File: config.mk
export PLATFORM = asap7
export DESIGN_NAME = wide_add_sequencer_flat
export DESIGN_NICKNAME = d
export VERILOG_FILES = /design/src/rtl/wide_add_sequencer_if.sv /design/src/rtl/wide_add_sequencer.sv /design/src/flat_wrapper.sv
export SDC_FILE = /design/constraint.sdc
export NUM_CORES = 1
export LEC_CHECK = 0
export ABC_AREA = 1
export BUFFER_PORTS_ARGS = -buffer_cell BUFx2_ASAP7_75t_R
export CORE_AREA = 1 1 17 17.2
export CORNER = BC
export DETAILED_ROUTE_END_ITERATION = 8
export DIE_AREA = 0 0 18 18.2
export HOLD_SLACK_MARGIN = 8.0
export PLACE_DENSITY = 0.89
export RECOVER_POWER = 50
export SLEW_MARGIN = 20
export SYNTH_ARGS = -nofsm -noshare
export SYNTH_HDL_FRONTEND = slang
export SYNTH_SLANG_ARGS = --single-unit
File: constraint.sdc
# times in ps, capacitances in fF
create_clock -name clk -period 830 [get_ports clk]
set_input_delay 0 -clock clk [delete_from_list [all_inputs] [get_ports clk]]
set_output_delay 0 -clock clk [all_outputs]
set_load 1 [all_outputs]
File: src/rtl/wide_add_sequencer_if.sv
`default_nettype none
// ============================================================================
// wide_add_sequencer_if : request/result bus plus external 16-bit adder bus
// Revision: 1.0
// ============================================================================
interface wide_add_sequencer_if #(
  parameter int WIDTH = 16,
  parameter int WORDS = 4
);
  logic                     start;
  logic [WIDTH*WORDS-1:0]   op_a;
  logic [WIDTH*WORDS-1:0]   op_b;
  logic                     cin;
  logic [WIDTH-1:0]         add_A;
  logic [WIDTH-1:0]         add_B;
  logic                     add_Cin;
  logic [WIDTH-1:0]         add_sum;
  logic                     add_Cout;
  logic [WIDTH*WORDS-1:0]   result;
  logic                     cout;
  logic                     busy;
  logic                     done;

  // master: the sequencer; slave: requester plus the combinational adder
  modport master (
    input  start, op_a, op_b, cin, add_sum, add_Cout,
    output add_A, add_B, add_Cin, result, cout, busy, done
  );
  modport slave (
    output start, op_a, op_b, cin, add_sum, add_Cout,
    input  add_A, add_B, add_Cin, result, cout, busy, done
  );
endinterface
`default_nettype wire

File: src/rtl/wide_add_sequencer.sv
`default_nettype none
// ============================================================================
// wide_add_sequencer : drives an external WIDTH-bit adder one slice per clock
//                      to build a WIDTH*WORDS-bit sum with rippled carry
// Revision: 1.0
// ============================================================================
module wide_add_sequencer #(
  parameter int WIDTH = 16,
  parameter int WORDS = 4
) (
  input  logic                   clk,
  input  logic                   rst,
  wide_add_sequencer_if.master   bus
);

  localparam int CNT_W = (WORDS > 1) ? $clog2(WORDS) : 1;
  localparam logic [CNT_W-1:0] LAST_CNT = CNT_W'(WORDS - 1);

  typedef enum logic [1:0] {
    S_IDLE = 2'd0,
    S_RUN  = 2'd1,
    S_DONE = 2'd2
  } state_t;

  state_t                        state_q, state_d;
  logic [CNT_W-1:0]              cnt_q, cnt_d;
  logic                          carry_q, carry_d;
  logic                          cout_q, cout_d;
  // Slice-indexed views keep the per-cycle select a plain array index.
  logic [WORDS-1:0][WIDTH-1:0]   a_q, a_d;
  logic [WORDS-1:0][WIDTH-1:0]   b_q, b_d;
  logic [WORDS-1:0][WIDTH-1:0]   result_q, result_d;
  logic [WIDTH-1:0]              slice_a, slice_b;
  logic                          slice_cin;

  always_comb begin
    state_d   = state_q;
    cnt_d     = cnt_q;
    carry_d   = carry_q;
    cout_d    = cout_q;
    a_d       = a_q;
    b_d       = b_q;
    result_d  = result_q;
    slice_a   = '0;
    slice_b   = '0;
    slice_cin = 1'b0;

    case (state_q)
      S_IDLE: begin
        if (bus.start) begin
          a_d      = bus.op_a;
          b_d      = bus.op_b;
          carry_d  = bus.cin;
          cnt_d    = '0;
          result_d = '0;
          cout_d   = 1'b0;
          state_d  = S_RUN;
        end
      end
      S_RUN: begin
        slice_a           = a_q[cnt_q];
        slice_b           = b_q[cnt_q];
        slice_cin         = carry_q;
        result_d[cnt_q]   = bus.add_sum;
        carry_d           = bus.add_Cout;
        if (cnt_q == LAST_CNT) begin
          cout_d  = bus.add_Cout;
          state_d = S_DONE;
        end else begin
          cnt_d = cnt_q + 1'b1;
        end
      end
      S_DONE: begin
        state_d = S_IDLE;
      end
      default: begin
        state_d = S_IDLE;
      end
    endcase
  end

  always_ff @(posedge clk or posedge rst) begin
    if (rst) begin
      state_q  <= S_IDLE;
      cnt_q    <= '0;
      carry_q  <= 1'b0;
      cout_q   <= 1'b0;
      a_q      <= '0;
      b_q      <= '0;
      result_q <= '0;
    end else begin
      state_q  <= state_d;
      cnt_q    <= cnt_d;
      carry_q  <= carry_d;
      cout_q   <= cout_d;
      a_q      <= a_d;
      b_q      <= b_d;
      result_q <= result_d;
    end
  end

  assign bus.add_A   = slice_a;
  assign bus.add_B   = slice_b;
  assign bus.add_Cin = slice_cin;
  assign bus.result  = result_q;
  assign bus.cout    = cout_q;
  assign bus.busy    = (state_q == S_RUN);
  assign bus.done    = (state_q == S_DONE);

endmodule
`default_nettype wire

File: src/flat_wrapper.sv
// flat-port wrapper written by rule: the top's interface ports become plain ports
module wide_add_sequencer_flat 
#(
  parameter int WIDTH = 16,
  parameter int WORDS = 4
)
  (clk, rst, bus_start, bus_op_a, bus_op_b, bus_cin, bus_add_sum, bus_add_Cout, bus_add_A, bus_add_B, bus_add_Cin, bus_result, bus_cout, bus_busy, bus_done);
  wide_add_sequencer_if #(.WIDTH(WIDTH), .WORDS(WORDS)) bus_i ();
  input  logic clk;
  input  logic rst;
  input wire logic [$bits(bus_i.start)-1:0] bus_start;
  input wire logic [$bits(bus_i.op_a)-1:0] bus_op_a;
  input wire logic [$bits(bus_i.op_b)-1:0] bus_op_b;
  input wire logic [$bits(bus_i.cin)-1:0] bus_cin;
  input wire logic [$bits(bus_i.add_sum)-1:0] bus_add_sum;
  input wire logic [$bits(bus_i.add_Cout)-1:0] bus_add_Cout;
  output wire logic [$bits(bus_i.add_A)-1:0] bus_add_A;
  output wire logic [$bits(bus_i.add_B)-1:0] bus_add_B;
  output wire logic [$bits(bus_i.add_Cin)-1:0] bus_add_Cin;
  output wire logic [$bits(bus_i.result)-1:0] bus_result;
  output wire logic [$bits(bus_i.cout)-1:0] bus_cout;
  output wire logic [$bits(bus_i.busy)-1:0] bus_busy;
  output wire logic [$bits(bus_i.done)-1:0] bus_done;
  assign bus_i.start = bus_start;
  assign bus_i.op_a = bus_op_a;
  assign bus_i.op_b = bus_op_b;
  assign bus_i.cin = bus_cin;
  assign bus_i.add_sum = bus_add_sum;
  assign bus_i.add_Cout = bus_add_Cout;
  assign bus_add_A = bus_i.add_A;
  assign bus_add_B = bus_i.add_B;
  assign bus_add_Cin = bus_i.add_Cin;
  assign bus_result = bus_i.result;
  assign bus_cout = bus_i.cout;
  assign bus_busy = bus_i.busy;
  assign bus_done = bus_i.done;
  wide_add_sequencer #(.WIDTH(WIDTH), .WORDS(WORDS)) u_core (.clk(clk), .rst(rst), .bus(bus_i));
endmodule
# --- After elaboration in Yosys (flattened, before gate mapping) ---
# Index checks and enable logic that the tools add are counted.
totals:
  reg_bits: 198
  output_inout_bits: 100
  wordCells: 56
classes:
  add_sub_neg: 1
  magnitude_cmp: 2
  eq_ne: 6
  mux: 23
  reduce_logical: 8
op_table:
  columns: ["cell", "count"]
  rows:
  - ["$pmux 64 s2", 1]
  - ["$mux 16", 5]
  - ["$bmux 16 s2", 2]
  - ["$bwmux 64", 1]
  - ["$mux 64", 1]
  - ["$demux 16 s2", 1]
  - ["$mux 2", 4]
  - ["$pmux 2 s2", 2]
  - ["$reduce_and 2->1", 3]
  - ["$reduce_and 3->1", 2]
  - ["$eq 2x2->1 const B", 2]
  - ["$mux 1", 4]
  - ["$ne 2x2->1 const B", 2]
  - ["$pmux 1 s2", 2]
  - ["$lt 2x3->1 const B", 1]
  - ["$add 2x1->2 const B", 1]
  - ["$eq 2x1->1 const B", 1]
  - ["$ge 2x1->1 const B", 1]
  - ["$logic_not 2->1", 1]
  - ["$ne 2x1->1 const B", 1]
  - ["$reduce_bool 2->1", 1]
  - ["$logic_and 1x1->1", 1]

# --- Longest topological paths before layout ---
# Gate-level depths: netlist (run 1).
logic_depth:
  ltp_word: 6
  ltp_mapped: 8
  depth_no_buf: 5

# --- Worst setup path before layout (run 1) ---
# OpenSTA, ideal clock, no wires.
synth_timing:
  path_type: "reg-to-reg"
  from: "reg u_core.state_q[1]"
  to: "reg u_core.a_q[44] (netlist bit)"
  setup_time_ps: 14.6
  arrival_ps: 157.0
  required_ps: 815.4
  slack_ps: 658.3
  stages_incl_launch_ff: 7
  n_path_buf: 4
  period_less_slack_ps: 171.7
  path_cell_list: "DFFASRHQNx1 BUFx6f NAND3x1 BUFx3 BUFx3 BUFx3 OA21x2"
synth_via:
  elab_chain_len: 2
synth_rtl:
  columns: ["element", "line", "rtl"]
  rows:
  - ["start: declaration", "wide_add_sequencer.sv:25", "state_t state_q, state_d;"]
  - ["start signal: assignment", "wide_add_sequencer.sv:92", "state_q <= state_d;"]
  - ["$logic_not 2->1", "wide_add_sequencer.sv:48", "case (state_q)"]
  - ["$reduce_and 2->1 (no line)", null, null]
  - ["end signal: assignment", "wide_add_sequencer.sv:88", "a_q <= '0;"]
  - ["end signal: assignment", "wide_add_sequencer.sv:96", "a_q <= a_d;"]
  - ["end: declaration", "wide_add_sequencer.sv:30", "logic [WORDS-1:0][WIDTH-1:0] a_q, a_d;"]
# Every way passes these cells.
# A chain may end at the register's enable or synchronous reset.

# --- Final worst setup path (run 1) ---
layout_timing:
  from: "reg u_core.cnt_q[0]"
  to: "out bus_add_A[13]"
layout_via:
  elab_chain_len: 3
layout_rtl:
  columns: ["element", "line", "rtl"]
  rows:
  - ["start: declaration", "wide_add_sequencer.sv:26", "logic [CNT_W-1:0] cnt_q, cnt_d;"]
  - ["start signal: assignment", "wide_add_sequencer.sv:93", "cnt_q <= cnt_d;"]
  - ["$bmux 16 s2", "wide_add_sequencer.sv:61", "slice_a = a_q[cnt_q];"]
  - ["$mux 16 (not written as such)", "wide_add_sequencer.sv:61", null]
  - ["$mux 16", "wide_add_sequencer.sv:48", null]
  - ["end: declaration", "flat_wrapper.sv:17", "output wire logic [$bits(bus_i.add_A)-1:0] bus_add_A;"]
# Every way passes these cells. The select of a mux whose other input is x is not followed.

==> flow_metrics.tcl, run 1 <==
set metrics [dict create \
    outcome "finished, violations left" \
    end_kind "output pin" \
    yosys_warnings 1 \
    cts_setup_buffers 0 \
    grt_start_max_net_pins 140 \
    worst_ep_required_time_ps 830 \
    syn2layout_area_growth_pct 53.3 \
    grt_pass1_wl_um 5940 \
    fill_cells 606 \
    finalCritPeriodShare_pct 49.1 \
    netlist_area_um2 152 \
    clockBufferDepth 2 \
    multi_input_area_um2 67.1 \
    final_net_count 2206 \
    place.gp.congestion 0.547 \
    synth_area_leaders "DFFASRHQNx1 (50%), OAI21x1 (9.9%), OA21x2 (8.6%)" \
    path_max_fanout 68 \
    worst_pin_slew_ps 313 \
    hpwl_um 2260 \
    io_pins 249 \
    fp.dieW_um 18 \
    drtIter0Drc 437 \
    firstDrtPassIters 4 \
    vias 15300 \
    drv_cap 0 \
    grt-ovfl-total 0 \
    synth_top_area_share_pct 49.5 \
    synth-seq-cells 198 \
    avgViaCountPerCell 6.97 \
    violations "negative hold slack" \
    setup_viol 0 \
    drc 0 \
    h-tree-depth 4 \
    vdd_ir_drop_max_uv 5390 \
    avgSynthCellArea_um2 0.154 \
    port-buffer-count 248 \
    startpoint_type "flip-flop" \
    critPathKind "flip-flop to output pin" \
    cp_top_family "buffers and inverters" \
    grt_pass1_vias 11600 \
    arrival_ps 407 \
    clkTransAtPathRegs_ps 15 \
    track_usage_pct 14.2 \
    die_h_um 18.2 \
    ctsResizeCount 0 \
    finalPower_mw 2.52 \
    max-slew-margin-rel_pct 2.07 \
    fmax_mhz 2460 \
    period_needed_ps 407 \
    final_hold_viol_count 71 \
    cts_hold_buf 306 \
    register_area_um2 75.1 \
    synth_top_area_cell "DFFASRHQNx1" \
    yosysSeqAreaShare_pct 49.5 \
    routed_wl_um 5380 \
    insertion_delay_ps 64 \
    start_util_pct 59.7 \
    antenna_cells 0 \
    wl_per_cell_um 2.46 \
    numCtsBuffers 17 \
    cts_tree "done" \
    synth_cells 982 \
    leakage_nw 116 \
    critPathBufInv 4 \
    layout-drive-gt1-share_pct 53.5 \
    path_cells "BUFx6f -> INVx2 -> BUFx3 -> NOR2x1 -> OAI21x1 -> AOI21x1 -> BUFx2" \
    dieArea_um2 328 \
    power_density_mw_per_mm2 10900 \
    rsz0062_at_grt "no" \
    finClkSkew_ps 4.14 \
    max_stage_delay_ps 84 \
    synth_cell_types 21 \
    postRouteAntennaNets 0 \
    setup_tns_ps 0 \
    num_rows 59 \
    cts-root-buf "BUFx4" \
    slew_violations 0 \
    slowest_stage "INVx2" \
    core_um2 254 \
    clock_sinks 198 \
    hold_path.class "input port to flip-flop" \
    timing.hold.ws_ps -16.9 \
]
==> cell families after synthesis <==
family          after synthesis  share of synthesized area, %
flops                       198                          49.5
simple gates                345                          22.7
buf+inv                     144                          6.32
other cells                   1                        0.0289
compound gates              294                          21.4
==> registers in the layout, summed over array words and instances (netlist names) <==
signal	count
u_core.bus.result	64
u_core.state_q	2
u_core.bus.cout	1
u_core.a_q	64
u_core.carry_q	1
u_core.cnt_q	2
u_core.b_q	64
==> per-stage QoR <==
step	cells	setup WS (ps)	area [µm²]	utilization, %	hold WS, ps
2_1_floorplan	1179	456	160	-	2.32
3_3_place_gp	1482	492	176	69.5	16.3
3_5_place_dp	1482	487	176	69.5	16.4
4_1_cts	1820	443	205	80.9	-50.5
5_1_grt	2188	420	232	91.5	-19.0
6_report	2188	423	232	91.5	-16.9
==> worst register-to-register path: stages, from the launching register on <==
cell	delay, ps
DFFASRHQNx1	71
NAND3x2	12
BUFx6f	27
BUFx16f	66
BUFx6f	28
NAND2x1	139
OA21x2	23
BUFx2	15
==> metal layers <==
| layer | vias to the layer above | wire (µm) | track usage [%] |
|---|---|---|---|
| M6 | 0 | 0 | 0 |
| M5 | 0 | 321 | 3.39 |
| M4 | 298 | 829 | 4.44 |
| M2 | 7877 | 1360 | 30.1 |
| M7 | - | 0 | 0 |
| M1 | 5110 | - | - |
| M3 | 1971 | 2870 | 31.2 |
==> synthesized netlist by cell type <==
master and count:
NOR2x2 3, BUFx5 3, BUFx2 31, OAI21x1 129, OAI22x1 1, AOI21x1 34
AND2x2 2, INVx2 1, BUFx3 27, BUFx6f 9, INVx4 1, AO21x1 2
NOR2x1 133, NAND2x1 148, INVx1 72, NAND3x1 50, DFFASRHQNx1 198, TIEHIx1 1
AND3x1 1, NAND2x2 8, OA21x2 128
==> power breakdown <==
| part | switching (mW) | leakage (nW) | internal [mW] |
|---|---|---|---|
| sequential | 0.178 | 23.2 | 0.613 |
| combinational | 0.757 | 87.7 | 0.671 |
| clock | 0.161 | 4.85 | 0.142 |
| total | 1.10 | 116 | 1.43 |
==> worst paths after layout <==
| kind | start | endpoint | slack [ps] | cells after the start |
|---|---|---|---|---|
| min in group asynchronous | rst | u_core.b_q[9] | 35 | 8 |
| setup / recovery | u_core.cnt_q[0] | bus_add_A[13] | 423 | 7 |
| hold reg to reg | u_core.bus.result[10] | u_core.bus.result[10] | 39 | 1 |
| max in group asynchronous | rst | u_core.a_q[51] | 582 | 9 |
| setup reg to reg | u_core.state_q[1] | u_core.b_q[5] | 437 | 7 |
| hold / removal | bus_start | u_core.carry_q | -17 | 4 |
==> layout make-up <==
type / instances / share of cell area (%)
Clock buffer: 19 / 1.63
Clock inverter: 13 / 1.17
Inverter: 74 / 1.43
Multi-Input combinational cell: 639 / 28.9
Sequential cell: 198 / 32.3
Tap cell: 118 / 1.48
Tie cell: 198 / 3.73
Timing Repair Buffer: 929 / 29.4
==> layout by cell type, fill, tap and decap left out, drive strengths merged <==
cell       netlist  routed
BUF             70     948
DFFASRHQN      198     198
TIEHI            1     198
NAND2          156     156
NOR2           136     136
OAI21          129     129
OA21           128     128
INV             74      81
NAND3           50      50
AOI21           34      34
CKINVDC          0       6
AND2             2       2
AO21             2       2
AND3             1       1
OAI22            1       1
(Power assumes the default switching activity.)
==> inputs of run 2 (changes only) <==
ABC_AREA = 0   (was 1)
CORE_AREA = 1 1 18.2 18.4   (was 1 1 17 17.2)
DIE_AREA = 0 0 19.2 19.4   (was 0 0 18 18.2)
PLACE_DENSITY = 0.8   (was 0.89)
clock period = 332 ps   (was 830 ps; I/O delays follow)
==> flow_metrics.tcl, run 2 <==
set metrics [dict create \
    outcome "finished, violations left" \
    violations "negative hold slack" \
    io_pins 249 \
    setup_tns_ps 0 \
    numCtsBuffers 17 \
    yosysSeqAreaShare_pct 51.5 \
    worst_pin_slew_ps 231 \
    firstDrtPassIters 4 \
    fp.dieW_um 19.2 \
    max-slew-margin-rel_pct 27.8 \
    avgSynthCellArea_um2 0.148 \
    avgViaCountPerCell 6.73 \
    grt_pass1_wl_um 5960 \
    r2r-start "u_core.state_q[0]" \
    period_needed_ps 312 \
    routed_wl_um 4940 \
    cts-root-buf "BUFx4" \
    vias 14900 \
    worstHoldEndpoint "u_core.carry_q" \
    synth_top_area_cell "DFFASRHQNx1" \
    layout_commonest_cell "BUFx2" \
    hold_path.class "input port to flip-flop" \
    slowest_stage "AND2x2" \
    arrival_ps 312 \
    slew_violations 0 \
    ys.flop_type "DFFASRHQNx1" \
    netlist_area_um2 146 \
    drc 0 \
    die_h_um 19.4 \
    startpoint_type "flip-flop" \
    leakage_nw 120 \
    cts_tree "done" \
    antenna_cells 0 \
    place.gp.congestion 0.564 \
    clockBufferDepth 2 \
    synth_area_leaders "DFFASRHQNx1 (51%), OA21x2 (11%), NAND2x1 (7.7%)" \
    ys_async_sr_fraction_pct 100 \
    hpwl_um 2350 \
    end_kind "output pin" \
    path_cells "BUFx3 -> AND2x2 -> OA21x2 -> BUFx2" \
    dieArea_um2 372 \
    clkTransAtPathRegs_ps 16 \
    finClkSkew_ps 3.53 \
    start_util_pct 49.2 \
    drtIter0Drc 344 \
    path_max_fanout 50 \
    reg2reg_to "u_core.b_q[30]" \
    min_from "bus_cin" \
    power_density_mw_per_mm2 24600 \
    worst_ep_required_time_ps 332 \
    drv_cap 0 \
    vdd_ir_drop_max_uv 6690 \
    grt_start_max_net_pins 71 \
    num_rows 64 \
    final_cell_mix "BUFx2 (930), DFFASRHQNx1 (198), TIEHIx1 (198)" \
    timing.hold.worst_path_depth 5 \
    grt-ovfl-total 0 \
    final_util_pct 76.4 \
    layout-drive-gt1-share_pct 65.1 \
    final_hold_viol_count 24 \
    setup_viol 0 \
    wl_per_cell_um 2.24 \
    insertion_delay_ps 64 \
    r2r_cells 6 \
    synth_cells 985 \
    synth-seq-cells 198 \
    synth_most_common_cell "DFFASRHQNx1" \
    track_usage_pct 12.3 \
    ctsResizeCount 0 \
    fmax_mhz 3200 \
    yosys_warnings 1 \
    rsz0062_at_grt "no" \
    rrSetupSlack_ps 67 \
    synth_top_area_share_pct 51.5 \
    synth_common_cells "DFFASRHQNx1 (198), OA21x2 (160), INVx1 (132)" \
    syn2layout_area_growth_pct 55.5 \
    max_stage_delay_ps 66 \
    postRouteAntennaNets 0 \
    timing.hold.ws_ps -15.0 \
    final_net_count 2216 \
    finalCritPeriodShare_pct 94.1 \
    port-buffer-count 248 \
    synth_cell_types 29 \
    clock_sinks 198 \
    h-tree-depth 4 \
    grt_pass1_vias 11700 \
    core_um2 297 \
    startpoint "u_core.state_q[1]" \
    critPathKind "flip-flop to output pin" \
]
==> run 2: changes by cell type after synthesis, sizes merged, moves of 16 or more <==
cell and change:
AND5 +32, OA21 +32, OA211 +64, INV +61, NAND3 -49, OR2 +65, NOR2 -135, AO21 +34
OAI21 -127, NAND2 -27, AND2 +32, AO32 +16, AOI21 -34, AO22 +17
==> run 2: final cells by class <==
cell class,count,area [µm²]
clock buffers,20,3.95
clock inverters,12,2.35
fillers,1047,69.9
inverters,135,5.96
multi-input cells,569,57.5
flip-flops and latches,198,75.1
well taps,128,3.73
tie cells,198,8.66
repair buffers,948,69.7
==> run 2: cells by family after synthesis <==
family / share of synthesized area [%]
AOI/OAI and AO/OA: 22.3
buffers and inverters: 9.11
DFF: 51.5
other: 0.0300
and+or+nand+nor: 17.1
==> run 2: what timing repair did <==
item,in CTS,in global routing
hold buffers,308,370
endpoints found under the hold margin,262,208
setup buffers,0,0
==> run 2: worst max-delay path by stage <==
stage                                 to  cells past startpoint
final                       bus_add_A[0]                      4
after global routing        bus_add_A[0]                      4
after CTS                  bus_add_A[15]                      4
after detailed placement  u_core.b_q[17]                      4
after global placement    u_core.b_q[17]                      4
after floorplan            u_core.a_q[0]                      1
==> run 2: power by group <==
part | switching [mW] | leakage, nW | internal, mW
logic | 1.41 | 92.0 | 1.75
clock network | 0.381 | 4.78 | 0.362
registers | 0.244 | 23.3 | 1.44
total | 2.03 | 120 | 3.55
==> run 2: metrics by stage <==
stage               setup WS, ps  instance area [µm²]  total power [mW]  hold WS [ps]  cells
floorplan                    149                  154              3.76          3.41   1182
global placement             111                  171              4.10          16.4   1498
detailed placement           105                  171              4.13          16.4   1498
CTS                         39.1                  200              5.14         -43.2   1838
global route                12.3                  227              5.71         -17.7   2208
finish                      19.6                  227              5.59         -15.0   2208
==> run 2: worst max-delay path, delay by kind of cell, from the launching register on <==
| kind | cells | cell delay, ps |
|---|---|---|
| AO/OA/AOI/OAI | 1 | 36 |
| buffers and inverters | 2 | 58 |
| flip-flops | 1 | 55 |
| AND/OR/NAND/NOR | 1 | 66 |
==> run 2: per-layer routing <==
metal | track usage, % | routed length (µm)
M2 | 27.7 | 1380
M3 | 25.5 | 2620
M4 | 3.54 | 701
M5 | 3.48 | 228
M6 | 0 | 7
M7 | 0 | 2
==> inputs of run 3 (changes only) <==
CAP_MARGIN = 15   (was not set)
REMOVE_ABC_BUFFERS = 1   (was not set)
==> flow_metrics.tcl, run 3 (same netlist as run 2, synthesis figures left out) <==
set metrics [dict create \
    cts_setup_buffers 0 \
    arrival_ps 325 \
    p_sw_share_pct 36.3 \
    finalCritPeriodShare_pct 97.8 \
    leakage_nw 120 \
    final_cell_mix "BUFx2 (932), DFFASRHQNx1 (198), TIEHIx1 (198)" \
    startpoint_type "flip-flop" \
    period_needed_ps 325 \
    avgViaCountPerCell 6.72 \
    timing.hold.ws_ps -19.2 \
    routed_wl_um 4800 \
    syn2layout_area_growth_pct 55.4 \
    clkTransAtPathRegs_ps 16 \
    route.m3.wl_um 2550 \
    fmax_mhz 3080 \
    clockBufferDepth 2 \
    path_max_fanout 50 \
    power_density_mw_per_mm2 24600 \
    pwr-share-clk_pct 13.0 \
    cts_tree "done" \
    insertion_delay_ps 65 \
    h-tree-depth 4 \
    wl_per_cell_um 2.18 \
    cts_hold_buf 308 \
    dieArea_um2 372 \
    outcome "finished, violations left" \
    cts-root-buf "BUFx4" \
    wl_m2_um 1330 \
    drc 0 \
    end_kind "output pin" \
    track_usage_pct 12.0 \
    setup_viol 0 \
    layout-drive-gt1-share_pct 65.1 \
    hpwl_um 2220 \
    port-buffer-count 248 \
    die_h_um 19.4 \
    core_um2 297 \
    layout_commonest_cell "BUFx2" \
    grt-ovfl-total 0 \
    violations "negative hold slack" \
    wl_m4_um 697 \
    max-slew-margin-rel_pct 47.8 \
    worst_ep_required_time_ps 332 \
    worst_pin_slew_ps 167 \
    dp_slack_ps 91.6 \
    fp.dieW_um 19.2 \
    grt_pass1_vias 11600 \
    grt_pass1_wl_um 5820 \
    p_sw_mw 2.03 \
    drv_cap 0 \
    slew_violations 0 \
    vias 14800 \
    antenna_cells 0 \
    start_util_pct 49.2 \
    io_pins 249 \
    finalWorstSetupSlack_ps 7.22 \
    postRouteAntennaNets 0 \
    clock_sinks 198 \
    firstDrtPassIters 4 \
    num_rows 64 \
    hold_path.class "input port to flip-flop" \
    vdd_ir_drop_max_uv 6920 \
    finClkSkew_ps 4.69 \
    numCtsBuffers 17 \
    pwr-share-seq_pct 30.1 \
    p_int_mw 3.56 \
    critPathKind "flip-flop to output pin" \
    final_net_count 2212 \
    final_hold_viol_count 31 \
    p_comb_share_pct 56.9 \
    place.gp.congestion 0.553 \
    grt_start_max_net_pins 82 \
    drtIter0Drc 361 \
    ctsResizeCount 0 \
]
==> run 3: worst paths after layout <==
kind	endpoint	from	slack [ps]	cells after the start
worst max-delay path	bus_add_B[11]	u_core.state_q[0]	7	4
worst min-delay path	u_core.carry_q	bus_cin	-19	5
worst max register to register	u_core.bus.result[62]	u_core.state_q[0]	63	4
worst min register to register	u_core.carry_q	u_core.carry_q	58	3
max in group asynchronous	u_core.bus.result[56]	rst	75	12
min in group asynchronous	u_core.b_q[62]	rst	23	9
==> run 3: layout make-up <==
class	count	area [µm²]
tie	198	8.66
clock inverter	13	2.62
clock buffer	19	3.67
multi-input combinational	569	57.5
tap	128	3.73
inverter	135	5.99
timing repair buffer	944	69.5
fill	992	70.0
sequential	198	75.1
==> run 3: critical path, stage by stage, from the launching register on <==
cell and delay [ps]:
DFFASRHQNx1 74, INVx2 40, AND2x2 72, OA21x2 31, BUFx2 15
==> run 3: layer usage <==
layer  vias up  share of wire (%)  global-route usage [%]
M5           0                4.7                    3.54
M3        1563                 53                    24.5
M4         221                 15                    3.64
M2        7805                 28                    27.3
M7           -                  0                       0
M1        5229                  -                       -
M6           0                  0                       0
==> run 3: stage by stage <==
stage | TNS [ps] | std cells | util, % | cell area [µm²] | power [mW]
detailed placement | 0 | 1493 | 57.7 | 171 | 4.13
global placement | 0 | 1493 | 57.7 | 171 | 4.11
global route | -1.15 | 2204 | 76.4 | 227 | 5.72
CTS | 0 | 1833 | 67.4 | 200 | 5.15
floorplan | -40645 | 1100 | - | 147 | 3.69
finish | 0 | 2204 | 76.4 | 227 | 5.59
==> run 3: power groups by stage <==
stage                     Clock (mW)  Combinational, mW  Sequential [mW]
after floorplan                    0               1.90             1.79
after global placement             0               2.43             1.67
after detailed placement           0               2.45             1.68
after CTS                      0.725               2.76             1.66
after global routing           0.748               3.28             1.69
final                          0.725               3.18             1.68
